--- src/rtl/serial_pkg.sv ---
// Shared definitions for the serial adder datapath and its receive-side collector.
package serial_pkg;

    localparam int unsigned SERIAL_WIDTH = 8;

    typedef enum logic [0:0] {
        C_IDLE,
        C_COLLECT
    } collect_state_t;

endpackage

--- src/rtl/serial_shift_in.sv ---
// LSB-first shift register and bit counter; done_o flags the bit that completes a word.
module serial_shift_in
    import serial_pkg::*;
#(
    parameter int unsigned WIDTH = SERIAL_WIDTH
) (
    input  logic             clk_i,
    input  logic             reset_i,
    input  logic             clear_i,
    input  logic             shift_i,
    input  logic             bit_i,
    output logic [WIDTH-1:0] word_o,
    output logic             done_o
);

    localparam int unsigned CW = $clog2(WIDTH);
    localparam logic [CW-1:0] LastCount = CW'(WIDTH - 1);

    // Only the upper WIDTH-1 bits are kept; the incoming bit completes the word.
    logic [WIDTH-2:0] shreg_q;
    logic [CW-1:0]    count_q;

    assign word_o = {bit_i, shreg_q};
    assign done_o = shift_i && (count_q == LastCount);

    always_ff @(posedge clk_i or posedge reset_i) begin
        if (reset_i) begin
            shreg_q <= '0;
            count_q <= '0;
        end else if (clear_i) begin
            shreg_q <= '0;
            count_q <= '0;
        end else if (shift_i) begin
            shreg_q <= word_o[WIDTH-1:1];
            count_q <= done_o ? '0 : count_q + CW'(1);
        end
    end

endmodule

--- src/rtl/serial_collector.sv ---
// Reassembles a serial sum stream into a parallel word on a valid/ready handshake.
// Define SERIAL_COLLECTOR_PARITY_EN to add a registered parity_o of the held word.
module serial_collector
    import serial_pkg::*;
#(
    parameter int unsigned WIDTH = SERIAL_WIDTH
) (
    input  logic             clk_i,
    input  logic             reset_i,
    input  logic             load_i,
    input  logic             enable_i,
    input  logic             sum_bit_i,
    input  logic             carry_i,
    input  logic             ready_i,
    output logic [WIDTH-1:0] sum_o,
    output logic             cout_o,
    output logic             valid_o,
    output logic             busy_o,
`ifdef SERIAL_COLLECTOR_PARITY_EN
    output logic             parity_o,
`endif
    output logic             overrun_o
);

    collect_state_t   state_q;
    logic             shift;
    logic             done;
    logic [WIDTH-1:0] word_next;
    logic [WIDTH-1:0] sum_q;
    logic             cout_q;
    logic             valid_q;
    logic             overrun_q;
`ifdef SERIAL_COLLECTOR_PARITY_EN
    logic             parity_q;
`endif

    // A load in the same cycle as enable wins, so that bit never reaches the shifter.
    assign shift = (state_q == C_COLLECT) && enable_i && !load_i;

    serial_shift_in #(
        .WIDTH(WIDTH)
    ) u_shift_in (
        .clk_i  (clk_i),
        .reset_i(reset_i),
        .clear_i(load_i),
        .shift_i(shift),
        .bit_i  (sum_bit_i),
        .word_o (word_next),
        .done_o (done)
    );

    always_ff @(posedge clk_i or posedge reset_i) begin
        if (reset_i) begin
            state_q   <= C_IDLE;
            sum_q     <= '0;
            cout_q    <= 1'b0;
            valid_q   <= 1'b0;
            overrun_q <= 1'b0;
`ifdef SERIAL_COLLECTOR_PARITY_EN
            parity_q  <= 1'b0;
`endif
        end else begin
            case (state_q)
                C_IDLE: begin
                    if (load_i) state_q <= C_COLLECT;
                end
                C_COLLECT: begin
                    if (done) state_q <= C_IDLE;
                end
                default: state_q <= C_IDLE;
            endcase

            // A held word being accepted on the completion edge frees the slot.
            if (done) begin
                if (!valid_q || ready_i) begin
                    sum_q    <= word_next;
                    cout_q   <= carry_i;
                    valid_q  <= 1'b1;
`ifdef SERIAL_COLLECTOR_PARITY_EN
                    parity_q <= ^word_next;
`endif
                end else begin
                    overrun_q <= 1'b1;
                end
            end else if (valid_q && ready_i) begin
                valid_q <= 1'b0;
            end
        end
    end

    assign sum_o     = sum_q;
    assign cout_o    = cout_q;
    assign valid_o   = valid_q;
    assign busy_o    = (state_q == C_COLLECT);
    assign overrun_o = overrun_q;
`ifdef SERIAL_COLLECTOR_PARITY_EN
    assign parity_o  = parity_q;
`endif

endmodule
--- config.mk ---
export PLATFORM = asap7
export DESIGN_NAME = serial_collector
export DESIGN_NICKNAME = d
export VERILOG_FILES = /design/src/rtl/serial_pkg.sv /design/src/rtl/serial_shift_in.sv /design/src/rtl/serial_collector.sv
export SDC_FILE = /design/constraint.sdc
export NUM_CORES = 1
export LEC_CHECK = 0
export BUFFER_PORTS_ARGS = -buffer_cell BUFx2_ASAP7_75t_R
export CELL_PAD_IN_SITES_DETAIL_PLACEMENT = 0
export CELL_PAD_IN_SITES_GLOBAL_PLACEMENT = 1
export CORE_ASPECT_RATIO = 1.75
export CORE_MARGIN = 3
export CORE_UTILIZATION = 48
export CORNER = BC
export DETAILED_ROUTE_END_ITERATION = 12
export MAX_ROUTING_LAYER = M5
export PLACE_DENSITY_LB_ADDON = 0.3
export SLEW_MARGIN = 20
export SYNTH_ARGS = -nofsm -noshare
export SYNTH_HDL_FRONTEND = slang
export SYNTH_SLANG_ARGS = --single-unit
export TNS_END_PERCENT = 100
--- constraint.sdc ---
# times in ps, capacitances in fF
create_clock -name clk_i -period 310 [get_ports clk_i]
set_clock_uncertainty 10 [all_clocks]
set_input_delay 62 -clock clk_i [delete_from_list [all_inputs] [get_ports clk_i]]
set_output_delay 62 -clock clk_i [all_outputs]
set_load 1 [all_outputs]
# Yosys cells after proc, flatten, opt, wreduce, memory -nomap -nowiden
# Index checks and enable logic that the tools add are counted.
[totals]
word_cells = 35
register_bits = 22
[op_classes]
bitwise_logic = 2
n_mux = 11
eq_ne = 2
addsub = 1
n_reduce_logical = 12
[op_table]
columns = ["op", "n"]
rows = [
  ["7-bit two-way mux", 2],
  ["3-bit two-way mux", 3],
  ["2-bit AND reduction", 3],
  ["1-bit two-way mux", 5],
  ["1-bit logical AND", 4],
  ["2-bit nonzero test", 2],
  ["3-bit by 1-bit adder with 3-bit output (second input constant)", 1],
  ["3-bit equality test (second input constant)", 1],
  ["1-bit logical NOT", 2],
  ["2-bit inequality test (second input constant)", 1],
  ["1-bit NOT", 2],
  ["1-bit case mux with 2 select lines", 1],
  ["1-bit logical OR", 1],
]

# Logic depth before layout (Yosys ltp)
# Gate-level depths: netlist of the first run.
[logic_depth]
depth_word = 6
depth_mapped = 5

# Modules after synthesis
# A second synthesis of the first run with hierarchy kept.
[unflattened]
cells_unflattened = 101
area_unflattened_um2 = 15.265
[by_module_without_submodules]
columns = ["mod", "instances", "cells_per_inst", "area_each_um2"]
rows = [
  ["serial_collector", 1, 53, 7.786],
  ["serial_shift_in", 1, 48, 7.480],
]

# Worst setup path before layout of the first run
# Ideal clock, no wire load.
[synth_path]
path_kind = "input -> register"
startpoint = "input load_i"
endpoint = "register cout_q (netlist: cout_o)"
cell_stages = 4
t_required_ps = 285.3
path_slack_ps = 146.4
t_arrival_ps = 138.9
cell_sequence = "INVx1 AND5x2 NAND2x2 OA21x2"
[synth_between]
elab_chain_cells = 4
[synth_lines]
columns = ["element", "line", "rtl"]
rows = [
  ["from (decl)", "serial_collector.sv:10", "input logic load_i,"],
  ["1-bit logical NOT", "serial_collector.sv:38", "assign shift = (state_q == C_COLLECT) && enable_i && !load_i;"],
  ["1-bit logical AND", "serial_collector.sv:38", ""],
  ["1-bit logical AND", "serial_shift_in.sv:24", "assign done_o = shift_i && (count_q == LastCount);"],
  ["2-bit AND reduction (no line)", "n/a", ""],
  ["to (signal assigned)", "serial_collector.sv:77", "cout_q <= carry_i;"],
  ["to (decl)", "serial_collector.sv:30", "logic cout_q;"],
]
# No other way between the ends.
# A chain may end at the register's enable or synchronous reset.

# Final worst setup path of the first run
[layout_path]
startpoint = "register state_q (netlist: busy_o)"
endpoint = "output busy_o"
[layout_lines]
columns = ["element", "line", "rtl"]
rows = [
  ["from (decl)", "serial_collector.sv:25", "collect_state_t state_q;"],
  ["from (signal assigned)", "serial_collector.sv:54", "state_q <= C_IDLE;"],
  ["from (signal assigned)", "serial_collector.sv:65", "if (load_i) state_q <= C_COLLECT;"],
  ["from (signal assigned)", "serial_collector.sv:68", "if (done) state_q <= C_IDLE;"],
  ["to (decl)", "serial_collector.sv:18", "output logic busy_o,"],
]
# No word-level cell between the ends.

==> run_summary.xml, run 1 <==
<?xml version="1.0" encoding="UTF-8"?>
<metrics>
  <group name="run_status">
    <metric name="run_status" unit="">finished, final reports clean</metric>
  </group>
  <group name="synth">
    <metric name="synth_area_per_cell" unit="um^2">0.154</metric>
    <metric name="syn_area" unit="um^2">14.9</metric>
    <metric name="share_of_flip_flops_with_an_asynchronous_set_or_reset" unit="">1.00</metric>
    <metric name="synth_largest_area_cell" unit="">DFFASRHQNx1</metric>
    <metric name="synth_cell_type_count" unit="">22</metric>
    <metric name="yosys-top-cells-count" unit="">DFFASRHQNx1, INVx1, AND3x1</metric>
    <metric name="yosysTopAreaCellShare" unit="">0.558</metric>
    <metric name="synthCells" unit="">97</metric>
    <metric name="synth_area_leaders" unit="">DFFASRHQNx1, INVx1, AOI21x1, OA211x2, AND3x1</metric>
    <metric name="yosys_register_bits" unit="">22</metric>
    <metric name="ys.flop_type" unit="">DFFASRHQNx1</metric>
    <metric name="yosysWarnings" unit="">1</metric>
    <metric name="ys_seq_area_frac" unit="">0.558</metric>
    <metric name="synthMostInstantiatedCell" unit="">DFFASRHQNx1</metric>
  </group>
  <group name="placement">
    <metric name="finalWeightedCongestion" unit="">0.559</metric>
    <metric name="post_dp_cell_area" unit="um^2">18.5</metric>
    <metric name="port_buffers" unit="">18</metric>
    <metric name="dp_hpwl" unit="um">214</metric>
    <metric name="post-place-cells" unit="">185</metric>
  </group>
  <group name="finish">
    <metric name="flow.area_growth_from_synthesis" unit="%">25.0</metric>
    <metric name="multi_input_comb_area" unit="um^2">5.32</metric>
    <metric name="final_nets" unit="">145</metric>
    <metric name="final-seq-area" unit="um^2">8.34</metric>
    <metric name="post-route-cell-area" unit="um^2">18.7</metric>
    <metric name="final_layout_size_suffix_gt1_frac" unit="">0.309</metric>
    <metric name="layout.cells.non_filler" unit="">188</metric>
    <metric name="fillCellCount" unit="">174</metric>
    <metric name="ant_diodes" unit="">0</metric>
  </group>
  <group name="worst_setup_path">
    <metric name="cp-end-kind" unit="">output pin</metric>
    <metric name="critical_path.max_fanout" unit="">6</metric>
    <metric name="setup.worst_path.class" unit="">reg -&gt; out</metric>
    <metric name="timing.rr.start" unit="">u_shift_in.count_q[0]$_DFFE_PP0P_</metric>
    <metric name="timing.critical_path.arrival" unit="ps">120</metric>
    <metric name="reg2reg_path_depth" unit="">4</metric>
    <metric name="timing.critical_path.required" unit="ps">238</metric>
    <metric name="timing.reg2reg.setup_slack" unit="ps">138</metric>
    <metric name="r2r-end" unit="">sum_o[7]$_DFFE_PP0P_</metric>
    <metric name="startpoint_type" unit="">flip-flop</metric>
  </group>
  <group name="detailed_routing">
    <metric name="drt-vias-per-instance" unit="">4.63</metric>
    <metric name="dr.pass1.iters" unit="">2</metric>
    <metric name="wl_per_cell" unit="um">1.34</metric>
    <metric name="routed_wl" unit="um">251</metric>
    <metric name="drt.antenna.violating_nets" unit="">0</metric>
    <metric name="total_via_count_in_the_routed_design" unit="">871</metric>
    <metric name="route.detailed.drc" unit="">0</metric>
    <metric name="drt_first_iter_violations" unit="">51</metric>
  </group>
  <group name="timing">
    <metric name="setup-tns-final" unit="ps">0</metric>
    <metric name="maxSlewHeadroom" unit="">0.596</metric>
    <metric name="slew_violations" unit="">0</metric>
    <metric name="grt_setup_unrepaired" unit="">false</metric>
    <metric name="timing.final.setup_violations" unit="">0</metric>
    <metric name="finalCriticalPeriod" unit="ps">192</metric>
    <metric name="fmax" unit="MHz">5200</metric>
    <metric name="report.final.hold_viol_count" unit="">0</metric>
    <metric name="tightestPinTransition" unit="ps">129</metric>
    <metric name="layout_worst_path_cycle_share" unit="">0.620</metric>
  </group>
  <group name="grt">
    <metric name="grt_first_pass_wirelength" unit="um">424</metric>
    <metric name="grt_overflow" unit="">0</metric>
    <metric name="track_usage" unit="">0.0311</metric>
    <metric name="busiest_layer_in_global_routing" unit="">M2</metric>
    <metric name="global_route.usage.m4" unit="">0.0133</metric>
    <metric name="first_global_vias" unit="">881</metric>
    <metric name="grt_max_degree" unit="">23</metric>
    <metric name="globalRoutem2Util" unit="">0.0471</metric>
    <metric name="grtUsagem3" unit="">0.0440</metric>
  </group>
  <group name="cts">
    <metric name="clock_pin_transition_on_the_worst_setup_and_hold_timing_paths" unit="ps">25</metric>
    <metric name="cts-htree-levels" unit="">1</metric>
    <metric name="clock-root-buffer" unit="">BUFx2</metric>
    <metric name="post_cts_hold_buffer_count" unit="">0</metric>
    <metric name="insertion_delay" unit="ps">34</metric>
    <metric name="cts.path.max_buffers" unit="">2</metric>
    <metric name="ctsResizeCount" unit="">0</metric>
    <metric name="cts.sinks" unit="">22</metric>
    <metric name="cts.repair_timing.setup_buffer_count" unit="">0</metric>
    <metric name="cts_buf_count" unit="">3</metric>
    <metric name="tritoncts" unit="">built</metric>
  </group>
  <group name="floorplan">
    <metric name="num_io_pins" unit="">19</metric>
    <metric name="placementRows" unit="">26</metric>
    <metric name="die_w" unit="um">10.2</metric>
    <metric name="core_area" unit="um^2">29.2</metric>
    <metric name="die_h" unit="um">13.4</metric>
    <metric name="starting_utilization_of_the_core_area" unit="">0.512</metric>
    <metric name="die-area" unit="um^2">137</metric>
  </group>
  <group name="power_and_ir_drop">
    <metric name="power" unit="W">0.000148</metric>
    <metric name="vdd.ir_drop.worst" unit="V">0.00214</metric>
    <metric name="cellPowerDensity" unit="nW/um^2">7900</metric>
    <metric name="static-leakage-power" unit="nW">9.48</metric>
  </group>
  <group name="worst_hold_path">
    <metric name="hold_path_cells" unit="">1</metric>
    <metric name="min_path_type" unit="">reg -&gt; reg</metric>
    <metric name="hold_end" unit="">overrun_o$_DFFE_PP0P_</metric>
    <metric name="hold_path_startpoint" unit="">overrun_o$_DFFE_PP0P_</metric>
  </group>
  <group name="job">
    <metric name="timing.max_cap.violations" unit="">0</metric>
  </group>
</metrics>
-- through the flow --
stage | worst slack [ps] | hold WS (ps) | util
after floorplan | 146 | 25.9 | -
after global placement | 104 | 27.0 | 0.632
after detailed placement | 103 | 27.5 | 0.632
after CTS | 117 | 27.6 | 0.640
after global routing | 113 | 28.1 | 0.640
final | 118 | 27.7 | 0.640
-- layer usage --
metal  vias to the layer above  wire, um
M7                           -         0
M3                          31       125
M2                         462        84
M6                           0         0
M1                         364         -
M4                          14        23
M5                           0        17
-- cell usage in the layout (no fill, tap or decap), drive strengths merged, types with 2 or more instances in the layout --
cell,synthesis,layout
AO21,3,3
DFFASRHQN,22,22
TIEHI,1,22
OA21,3,3
AND2,2,2
AND3,9,9
NAND2,10,10
INV,22,22
AOI21,7,7
OA211,7,7
BUF,3,21
-- state kept, by name (all words and copies together) (netlist names) --
signal and flops:
overrun_o 1, u_shift_in.shreg_q 7, valid_o 1, cout_o 1
sum_o 8, u_shift_in.count_q 3, busy_o 1
-- report_power, final --
group | switching (W) | internal [W] | total [W]
Sequential | 0.00000382 | 0.0000818 | 0.0000856
Clock | 0.0000293 | 0.0000133 | 0.0000426
Combinational | 0.0000110 | 0.00000831 | 0.0000193
Total | 0.0000441 | 0.000103 | 0.000148
-- worst max-delay path by stage --
| stage | startpoint | end | cells after the start |
|---|---|---|---|
| 6_report | busy_o$_DFF_PP0_ | busy_o | 2 |
| 5_1_grt | busy_o$_DFF_PP0_ | busy_o | 2 |
| 4_1_cts | busy_o$_DFF_PP0_ | busy_o | 2 |
| 3_5_place_dp | load_i | sum_o[7]$_DFFE_PP0P_ | 5 |
| 3_3_place_gp | load_i | cout_o$_DFFE_PP0P_ | 5 |
| 2_1_floorplan | load_i | cout_o$_DFFE_PP0P_ | 4 |
-- critical path, cell delays in order, from the launching register on --
cell and delay, ps:
DFFASRHQNx1 54, INVx4 14, BUFx2 16
-- cell families after synthesis --
family,count (synthesis),share of synthesized area
AND/OR/NAND/NOR,26,0.180
buffers and inverters,25,0.0829
flip-flops,22,0.558
AO/OA/AOI/OAI,21,0.155
XOR/XNOR,2,0.0215
other,1,0.00293
-- area by class of cell --
class / instances / area share
Inverter: 22 / 0.0539
Sequential cell: 22 / 0.447
Tie cell: 22 / 0.0515
Timing Repair Buffer: 18 / 0.0703
Clock buffer: 3 / 0.0117
Multi-Input combinational cell: 49 / 0.285
Tap cell: 52 / 0.0812
No activity file was read; power rests on OpenSTA's default activity.
==> run 2, diff against run 1 <==
--- a/config.mk
+++ b/config.mk
@@ -5,12 +5,13 @@
 export SDC_FILE = /design/constraint.sdc
 export NUM_CORES = 1
 export LEC_CHECK = 0
+export ABC_AREA = 1
 export BUFFER_PORTS_ARGS = -buffer_cell BUFx2_ASAP7_75t_R
 export CELL_PAD_IN_SITES_DETAIL_PLACEMENT = 0
 export CELL_PAD_IN_SITES_GLOBAL_PLACEMENT = 1
 export CORE_ASPECT_RATIO = 1.75
 export CORE_MARGIN = 3
-export CORE_UTILIZATION = 48
+export CORE_UTILIZATION = 41
 export CORNER = BC
 export DETAILED_ROUTE_END_ITERATION = 12
 export MAX_ROUTING_LAYER = M5
==> constraint.sdc (replaced) <==
# times in ps, capacitances in fF
create_clock -name clk_i -period 150 [get_ports clk_i]
set_clock_uncertainty 10 [all_clocks]
set_input_delay 30 -clock clk_i [delete_from_list [all_inputs] [get_ports clk_i]]
set_output_delay 30 -clock clk_i [all_outputs]
set_load 1 [all_outputs]
==> run_summary.xml, run 2 <==
<?xml version="1.0" encoding="UTF-8"?>
<metrics>
  <group name="run_status">
    <metric name="run_status" unit="">finished, violations left</metric>
    <metric name="violations" unit="">setup timing</metric>
  </group>
  <group name="cts">
    <metric name="cts.sinks" unit="">22</metric>
    <metric name="cts.path.max_buffers" unit="">2</metric>
    <metric name="clock-root-buffer" unit="">BUFx2</metric>
    <metric name="insertion_delay" unit="ps">35</metric>
    <metric name="cts-htree-levels" unit="">1</metric>
    <metric name="cts_buf_count" unit="">3</metric>
    <metric name="clock_pin_transition_on_the_worst_setup_and_hold_timing_paths" unit="ps">27</metric>
    <metric name="tritoncts" unit="">built</metric>
  </group>
  <group name="timing">
    <metric name="maxSlewHeadroom" unit="">0.838</metric>
    <metric name="timing.final.setup_violations" unit="">11</metric>
    <metric name="grt_setup_unrepaired" unit="">true</metric>
    <metric name="report.final.hold_viol_count" unit="">0</metric>
    <metric name="finalCriticalPeriod" unit="ps">159</metric>
    <metric name="tightestPinTransition" unit="ps">51.8</metric>
    <metric name="final_critical_path_setup_slack" unit="ps">-9.25</metric>
    <metric name="layout_worst_path_cycle_share" unit="">1.06</metric>
    <metric name="slew_violations" unit="">0</metric>
    <metric name="fmax" unit="MHz">6280</metric>
  </group>
  <group name="worst_setup_path">
    <metric name="timing.rr.start" unit="">u_shift_in.count_q[1]$_DFFE_PP0P_</metric>
    <metric name="critical_path.max_stage_delay" unit="ps">46</metric>
    <metric name="worst-path-stages" unit="">3</metric>
    <metric name="timing.critical_path.cells" unit="">BUFx6f -&gt; INVx5 -&gt; BUFx6f</metric>
    <metric name="r2r-end" unit="">sum_o[5]$_DFFE_PP0P_</metric>
    <metric name="setup.worst_path.end" unit="">busy_o</metric>
    <metric name="path_delay_family" unit="">flip-flops</metric>
    <metric name="critical_path.most_common_cell" unit="">BUFx6f</metric>
    <metric name="critical_path.slowest_cell" unit="">DFFASRHQNx1</metric>
    <metric name="setup.worst_path.class" unit="">reg -&gt; out</metric>
    <metric name="timing.critical_path.arrival" unit="ps">119</metric>
    <metric name="startpoint_type" unit="">flip-flop</metric>
    <metric name="critical_path.max_fanout" unit="">3</metric>
    <metric name="timing.reg2reg.setup_slack" unit="ps">-7</metric>
    <metric name="timing.critical_path.required" unit="ps">110</metric>
    <metric name="worstSetupStartpoint" unit="">busy_o$_DFF_PP0_</metric>
    <metric name="reg2reg_path_depth" unit="">4</metric>
    <metric name="cp-end-kind" unit="">output pin</metric>
    <metric name="worstPathBufferInverterCount" unit="">3</metric>
  </group>
  <group name="synth">
    <metric name="share_of_the_synthesized_area_in_compound_gates_ao_oa_aoi_oai" unit="">0.156</metric>
    <metric name="synth_cell_type_count" unit="">23</metric>
    <metric name="synth_xor_xnor_area_share" unit="">0.00998</metric>
    <metric name="syn_area" unit="um^2">16.1</metric>
    <metric name="share_of_flip_flops_with_an_asynchronous_set_or_reset" unit="">1.00</metric>
    <metric name="ys.flop_type" unit="">DFFASRHQNx1</metric>
    <metric name="yosys-top-cells-count" unit="">DFFASRHQNx1, INVx1, NOR2x1</metric>
    <metric name="synth_largest_area_cell" unit="">DFFASRHQNx1</metric>
    <metric name="yosysWarnings" unit="">1</metric>
    <metric name="synthMostInstantiatedCell" unit="">DFFASRHQNx1</metric>
    <metric name="area_share_of_fa_ha_maj_cells_after_synthesis" unit="">0</metric>
    <metric name="synth_comb_area_leader" unit="">simple AND/OR/NAND/NOR gates</metric>
    <metric name="synth_area_per_cell" unit="um^2">0.154</metric>
    <metric name="synth_area_leaders" unit="">DFFASRHQNx1, NOR2x1, AO22x1, AOI21x1, INVx1</metric>
    <metric name="yosysTopAreaCellShare" unit="">0.519</metric>
    <metric name="synth_simple_gate_area_share" unit="">0.224</metric>
    <metric name="synthCells" unit="">104</metric>
    <metric name="ys_seq_area_frac" unit="">0.519</metric>
    <metric name="yosys_register_bits" unit="">22</metric>
  </group>
  <group name="grt">
    <metric name="globalRoutem2Util" unit="">0.0430</metric>
    <metric name="grt_overflow" unit="">0</metric>
    <metric name="grtUsagem3" unit="">0.0580</metric>
    <metric name="grt_first_pass_wirelength" unit="um">507</metric>
    <metric name="track_usage" unit="">0.0333</metric>
    <metric name="grt_max_degree" unit="">23</metric>
    <metric name="busiest_layer_in_global_routing" unit="">M3</metric>
    <metric name="first_global_vias" unit="">1033</metric>
    <metric name="global_route.usage.m4" unit="">0.0128</metric>
  </group>
  <group name="finish">
    <metric name="flow.area_growth_from_synthesis" unit="%">38.5</metric>
    <metric name="ant_diodes" unit="">0</metric>
    <metric name="final_cell_mix" unit="">DFFASRHQNx1, TIEHIx1, BUFx2, NOR2x1, INVx1</metric>
    <metric name="final_core_utilization" unit="">0.605</metric>
    <metric name="fillCellCount" unit="">207</metric>
    <metric name="final_nets" unit="">171</metric>
    <metric name="layout.cells.non_filler" unit="">221</metric>
    <metric name="largest_register_ff_count" unit="">8</metric>
    <metric name="final_layout_size_suffix_gt1_frac" unit="">0.350</metric>
  </group>
  <group name="floorplan">
    <metric name="num_io_pins" unit="">19</metric>
    <metric name="die_h" unit="um">14.3</metric>
    <metric name="core_area" unit="um^2">36.8</metric>
    <metric name="die_w" unit="um">10.7</metric>
    <metric name="placementRows" unit="">29</metric>
    <metric name="die-area" unit="um^2">153</metric>
    <metric name="starting_utilization_of_the_core_area" unit="">0.437</metric>
  </group>
  <group name="worst_hold_path">
    <metric name="min_path_type" unit="">in -&gt; async</metric>
  </group>
  <group name="placement">
    <metric name="dp_hpwl" unit="um">246</metric>
    <metric name="finalWeightedCongestion" unit="">0.521</metric>
    <metric name="port_buffers" unit="">18</metric>
    <metric name="post-place-cells" unit="">208</metric>
    <metric name="placement.setup.worst_slack" unit="ps">-3.29</metric>
  </group>
  <group name="power_and_ir_drop">
    <metric name="vdd.ir_drop.worst" unit="V">0.00653</metric>
    <metric name="power" unit="W">0.000410</metric>
    <metric name="static-leakage-power" unit="nW">11.3</metric>
    <metric name="cellPowerDensity" unit="nW/um^2">18400</metric>
  </group>
  <group name="detailed_routing">
    <metric name="route.detailed.drc" unit="">0</metric>
    <metric name="drt-vias-per-instance" unit="">4.61</metric>
    <metric name="drt.antenna.violating_nets" unit="">0</metric>
    <metric name="dr.pass1.iters" unit="">2</metric>
    <metric name="routed_wl" unit="um">307</metric>
    <metric name="wl_per_cell" unit="um">1.39</metric>
    <metric name="drt_first_iter_violations" unit="">7</metric>
    <metric name="total_via_count_in_the_routed_design" unit="">1019</metric>
  </group>
  <group name="job">
    <metric name="timing.max_cap.violations" unit="">0</metric>
  </group>
</metrics>
[run 2: timing repair]
action,in CTS,in global routing
hold buffers,2,0
setup endpoints to repair,10,19
cloned,1,0
hold endpoints to repair,3,0
setup buffers,1,5
pin swaps,7,2
resized for setup,5,4
[run 2: final cells by class]
type	instances	area (um^2)	area share
Multi-Input combinational cell	55	6.55	0.294
Inverter	25	1.28	0.0577
Tie cell	22	0.962	0.0433
Tap cell	58	1.69	0.0760
Clock buffer	4	0.394	0.0177
Sequential cell	22	8.34	0.375
Timing Repair Buffer	35	3.03	0.136
[run 2: worst min-delay path, delay by kind of cell]
kind	cells	cell delay [ps]
buffers and inverters	3	41
[run 2: through the flow]
step,instance area (um^2),setup TNS (ps),hold slack [ps]
5_1_grt,22.2,-118,1.12
2_1_floorplan,17.0,-83.9,21.6
3_3_place_gp,20.7,-13.5,26.9
3_5_place_dp,20.7,-21.0,27.9
4_1_cts,21.8,-47.2,1.28
6_report,22.2,-53.9,0.491
[run 2: cells by family after synthesis]
kind of cell           after synthesis
AO/OA/AOI/OAI                       21
AND/OR/NAND/NOR                     32
XOR/XNOR                             1
flip-flops                          22
other                                1
buffers and inverters               27
[run 2: metal layers]
metal | routed length [um] | up-vias
M1 | - | 412
M2 | 97 | 561
M3 | 170 | 32
M4 | 26 | 14
M5 | 13 | 0
M6 | 0 | 0
M7 | 0 | -
[run 2: where the power goes]
| group | leakage [nW] | internal (W) | switching [W] |
|---|---|---|---|
| Combinational | 8.73 | 0.0000553 | 0.0000534 |
| Clock | 0.283 | 0.0000573 | 0.0000682 |
| Sequential | 2.28 | 0.000162 | 0.0000138 |
| Total | 11.3 | 0.000275 | 0.000135 |
[run 2: worst min path at each step]
stage,startpoint,to,slack [ps],depth (start not counted)
after floorplan,carry_i,cout_o$_DFFE_PP0P_,22,2
after global placement,overrun_o$_DFFE_PP0P_,overrun_o$_DFFE_PP0P_,27,1
after detailed placement,overrun_o$_DFFE_PP0P_,overrun_o$_DFFE_PP0P_,28,1
after CTS,reset_i,valid_o$_DFFE_PP0P_,1,3
after global routing,reset_i,valid_o$_DFFE_PP0P_,1,3
final,reset_i,sum_o[7]$_DFFE_PP0P_,0.5,3
==> run 3, diff against run 2 <==
--- a/config.mk
+++ b/config.mk
@@ -5,13 +5,12 @@
 export SDC_FILE = /design/constraint.sdc
 export NUM_CORES = 1
 export LEC_CHECK = 0
-export ABC_AREA = 1
 export BUFFER_PORTS_ARGS = -buffer_cell BUFx2_ASAP7_75t_R
 export CELL_PAD_IN_SITES_DETAIL_PLACEMENT = 0
 export CELL_PAD_IN_SITES_GLOBAL_PLACEMENT = 1
 export CORE_ASPECT_RATIO = 1.75
 export CORE_MARGIN = 3
-export CORE_UTILIZATION = 41
+export CORE_UTILIZATION = 40
 export CORNER = BC
 export DETAILED_ROUTE_END_ITERATION = 12
 export MAX_ROUTING_LAYER = M5
==> run_summary.xml, run 3 (synthesis results as in run 1) <==
<?xml version="1.0" encoding="UTF-8"?>
<metrics>
  <group name="timing">
    <metric name="hold_slack" unit="ps">0.411</metric>
    <metric name="setup-tns-final" unit="ps">-195</metric>
    <metric name="tightestPinTransition" unit="ps">51.4</metric>
    <metric name="slew_violations" unit="">0</metric>
    <metric name="finalCriticalPeriod" unit="ps">165</metric>
    <metric name="final_critical_path_setup_slack" unit="ps">-14.7</metric>
    <metric name="layout_worst_path_cycle_share" unit="">1.10</metric>
    <metric name="maxSlewHeadroom" unit="">0.839</metric>
    <metric name="timing.final.setup_violations" unit="">22</metric>
    <metric name="fmax" unit="MHz">6070</metric>
    <metric name="report.final.hold_viol_count" unit="">0</metric>
    <metric name="grt_setup_unrepaired" unit="">true</metric>
  </group>
  <group name="power_and_ir_drop">
    <metric name="power" unit="W">0.000328</metric>
    <metric name="cell_internal_pwr" unit="W">0.000225</metric>
    <metric name="cellPowerDensity" unit="nW/um^2">15300</metric>
    <metric name="p_comb_frac" unit="">0.154</metric>
    <metric name="power.share.switching" unit="">0.314</metric>
    <metric name="vdd.ir_drop.worst" unit="V">0.00622</metric>
    <metric name="pwr-share-clk" unit="">0.308</metric>
    <metric name="p_switching" unit="W">0.000103</metric>
    <metric name="register_share_of_total_power" unit="">0.538</metric>
    <metric name="static-leakage-power" unit="nW">12.9</metric>
  </group>
  <group name="placement">
    <metric name="port_buffers" unit="">18</metric>
    <metric name="dp_hpwl" unit="um">233</metric>
    <metric name="post_dp_cell_area" unit="um^2">19.7</metric>
    <metric name="finalWeightedCongestion" unit="">0.556</metric>
    <metric name="post-place-cells" unit="">203</metric>
  </group>
  <group name="finish">
    <metric name="largest_register_ff_count" unit="">8</metric>
    <metric name="ant_diodes" unit="">0</metric>
    <metric name="post-route-cell-area" unit="um^2">21.4</metric>
    <metric name="final_layout_size_suffix_gt1_frac" unit="">0.411</metric>
    <metric name="final_nets" unit="">171</metric>
    <metric name="final_cell_mix" unit="">DFFASRHQNx1, TIEHIx1, BUFx3, INVx1, BUFx2</metric>
    <metric name="flow.area_growth_from_synthesis" unit="%">43.4</metric>
    <metric name="layout.cells.non_filler" unit="">221</metric>
  </group>
  <group name="floorplan">
    <metric name="die_w" unit="um">10.6</metric>
    <metric name="starting_utilization_of_the_core_area" unit="">0.416</metric>
    <metric name="core_area" unit="um^2">35.9</metric>
    <metric name="num_io_pins" unit="">19</metric>
    <metric name="die-area" unit="um^2">150</metric>
    <metric name="placementRows" unit="">29</metric>
    <metric name="die_h" unit="um">14.1</metric>
  </group>
  <group name="cts">
    <metric name="clock-root-buffer" unit="">BUFx2</metric>
    <metric name="clock_pin_transition_on_the_worst_setup_and_hold_timing_paths" unit="ps">27</metric>
    <metric name="cts.path.max_buffers" unit="">2</metric>
    <metric name="insertion_delay" unit="ps">36</metric>
    <metric name="cts-htree-levels" unit="">1</metric>
    <metric name="tritoncts" unit="">built</metric>
    <metric name="cts_buf_count" unit="">3</metric>
    <metric name="cts.sinks" unit="">22</metric>
  </group>
  <group name="detailed_routing">
    <metric name="routed_length_on_m4" unit="um">16</metric>
    <metric name="drt_first_iter_violations" unit="">17</metric>
    <metric name="dr_wl_m3" unit="um">167</metric>
    <metric name="dr.pass1.iters" unit="">2</metric>
    <metric name="drt-vias-per-instance" unit="">4.65</metric>
    <metric name="total_via_count_in_the_routed_design" unit="">1028</metric>
    <metric name="route.detailed.drc" unit="">0</metric>
    <metric name="drt.antenna.violating_nets" unit="">0</metric>
    <metric name="m2_length" unit="um">99</metric>
    <metric name="routed_wl" unit="um">299</metric>
    <metric name="wl_per_cell" unit="um">1.35</metric>
  </group>
  <group name="worst_hold_path">
    <metric name="min_path_type" unit="">in -&gt; async</metric>
  </group>
  <group name="grt">
    <metric name="first_global_vias" unit="">1028</metric>
    <metric name="grt_first_pass_wirelength" unit="um">477</metric>
    <metric name="grt_overflow" unit="">0</metric>
    <metric name="track_usage" unit="">0.0324</metric>
    <metric name="grt_max_degree" unit="">23</metric>
  </group>
  <group name="job">
    <metric name="timing.max_cap.violations" unit="">0</metric>
  </group>
  <group name="worst_setup_path">
    <metric name="timing.critical_path.arrival" unit="ps">125</metric>
    <metric name="setup.worst_path.class" unit="">reg -&gt; out</metric>
    <metric name="timing.reg2reg.setup_slack" unit="ps">-12</metric>
    <metric name="cp-end-kind" unit="">output pin</metric>
    <metric name="startpoint_type" unit="">flip-flop</metric>
    <metric name="critical_path.max_fanout" unit="">4</metric>
    <metric name="timing.critical_path.required" unit="ps">110</metric>
  </group>
  <group name="run_status">
    <metric name="violations" unit="">setup timing</metric>
    <metric name="run_status" unit="">finished, violations left</metric>
  </group>
</metrics>
run 3: cell types whose count changed in the layout (fill, tap and decap cells not counted), sizes merged, moves of 2 or more:
cell / previous run / this run
BUF: 39 / 45
NAND2: 4 / 12
OA211: 0 / 7
AO22: 8 / 0
NOR2: 22 / 1
NAND3: 3 / 0
AND2: 0 / 2
NOR3: 2 / 0
AO21: 1 / 3
AND3: 1 / 9
AOI21: 9 / 7
INV: 25 / 23
run 3: cell type report:
| type | instances | area (um^2) |
|---|---|---|
| clock buffers | 3 | 0.219 |
| clock inverters | 1 | 0.0729 |
| fillers | 211 | 14.5 |
| inverters | 22 | 1.01 |
| multi-input cells | 51 | 5.50 |
| flip-flops and latches | 22 | 8.34 |
| well taps | 58 | 1.69 |
| tie cells | 22 | 0.962 |
| repair buffers | 42 | 3.65 |
run 3: through the flow:
| stage | utilization | worst slack, ps |
|---|---|---|
| floorplan | - | -3.98 |
| global placement | 0.549 | -3.71 |
| detailed placement | 0.549 | -5.40 |
| CTS | 0.585 | -15.9 |
| global route | 0.596 | -17.6 |
| finish | 0.596 | -14.7 |
run 3: worst paths after layout:
| check | start | cells past startpoint | to |
|---|---|---|---|
| worst max-delay path | busy_o$_DFF_PP0_ | 3 | busy_o |
| worst min-delay path | reset_i | 3 | overrun_o$_DFFE_PP0P_ |
| worst max register to register | u_shift_in.count_q[0]$_DFFE_PP0P_ | 5 | sum_o[5]$_DFFE_PP0P_ |
| worst min register to register | sum_o[5]$_DFFE_PP0P_ | 1 | sum_o[5]$_DFFE_PP0P_ |
| max in group asynchronous | reset_i | 3 | u_shift_in.shreg_q[3]$_DFFE_PP0P_ |
| min in group clk_i | ready_i | 3 | valid_o$_DFFE_PP0P_ |
run 3: critical path, stage by stage, from the launching register on:
cell and delay [ps]:
DFFASRHQNx1 54, INVx4 11, BUFx6f 13, BUFx6f 10
run 3: per-layer routing:
metal | vias to the layer above | GRT usage | share of wire
M2 | 567 | 0.0411 | 0.33
M5 | 0 | 0.0107 | 0.050
M6 | 0 | - | 0
M1 | 419 | - | -
M4 | 15 | 0.0111 | 0.054
M3 | 27 | 0.0571 | 0.56
M7 | - | - | 0
run 3: what timing repair did:
| action | CTS | global route |
|---|---|---|
| hold buffers | 2 | 0 |
| endpoints found under the hold margin | 2 | 0 |
| setup buffers | 6 | 4 |
| resized for setup | 3 | 4 |
| gates cloned | 2 | 0 |
| endpoints found under the setup margin | 25 | 27 |
| pin swaps | 4 | 1 |
run 3: power groups by stage:
stage               clock, W  sequential, W  combinational [W]
floorplan                  0       0.000181          0.0000327
global placement           0       0.000181          0.0000464
detailed placement         0       0.000182          0.0000468
CTS                 0.000104       0.000176          0.0000501
global route        0.000107       0.000177          0.0000534
finish              0.000101       0.000176          0.0000505
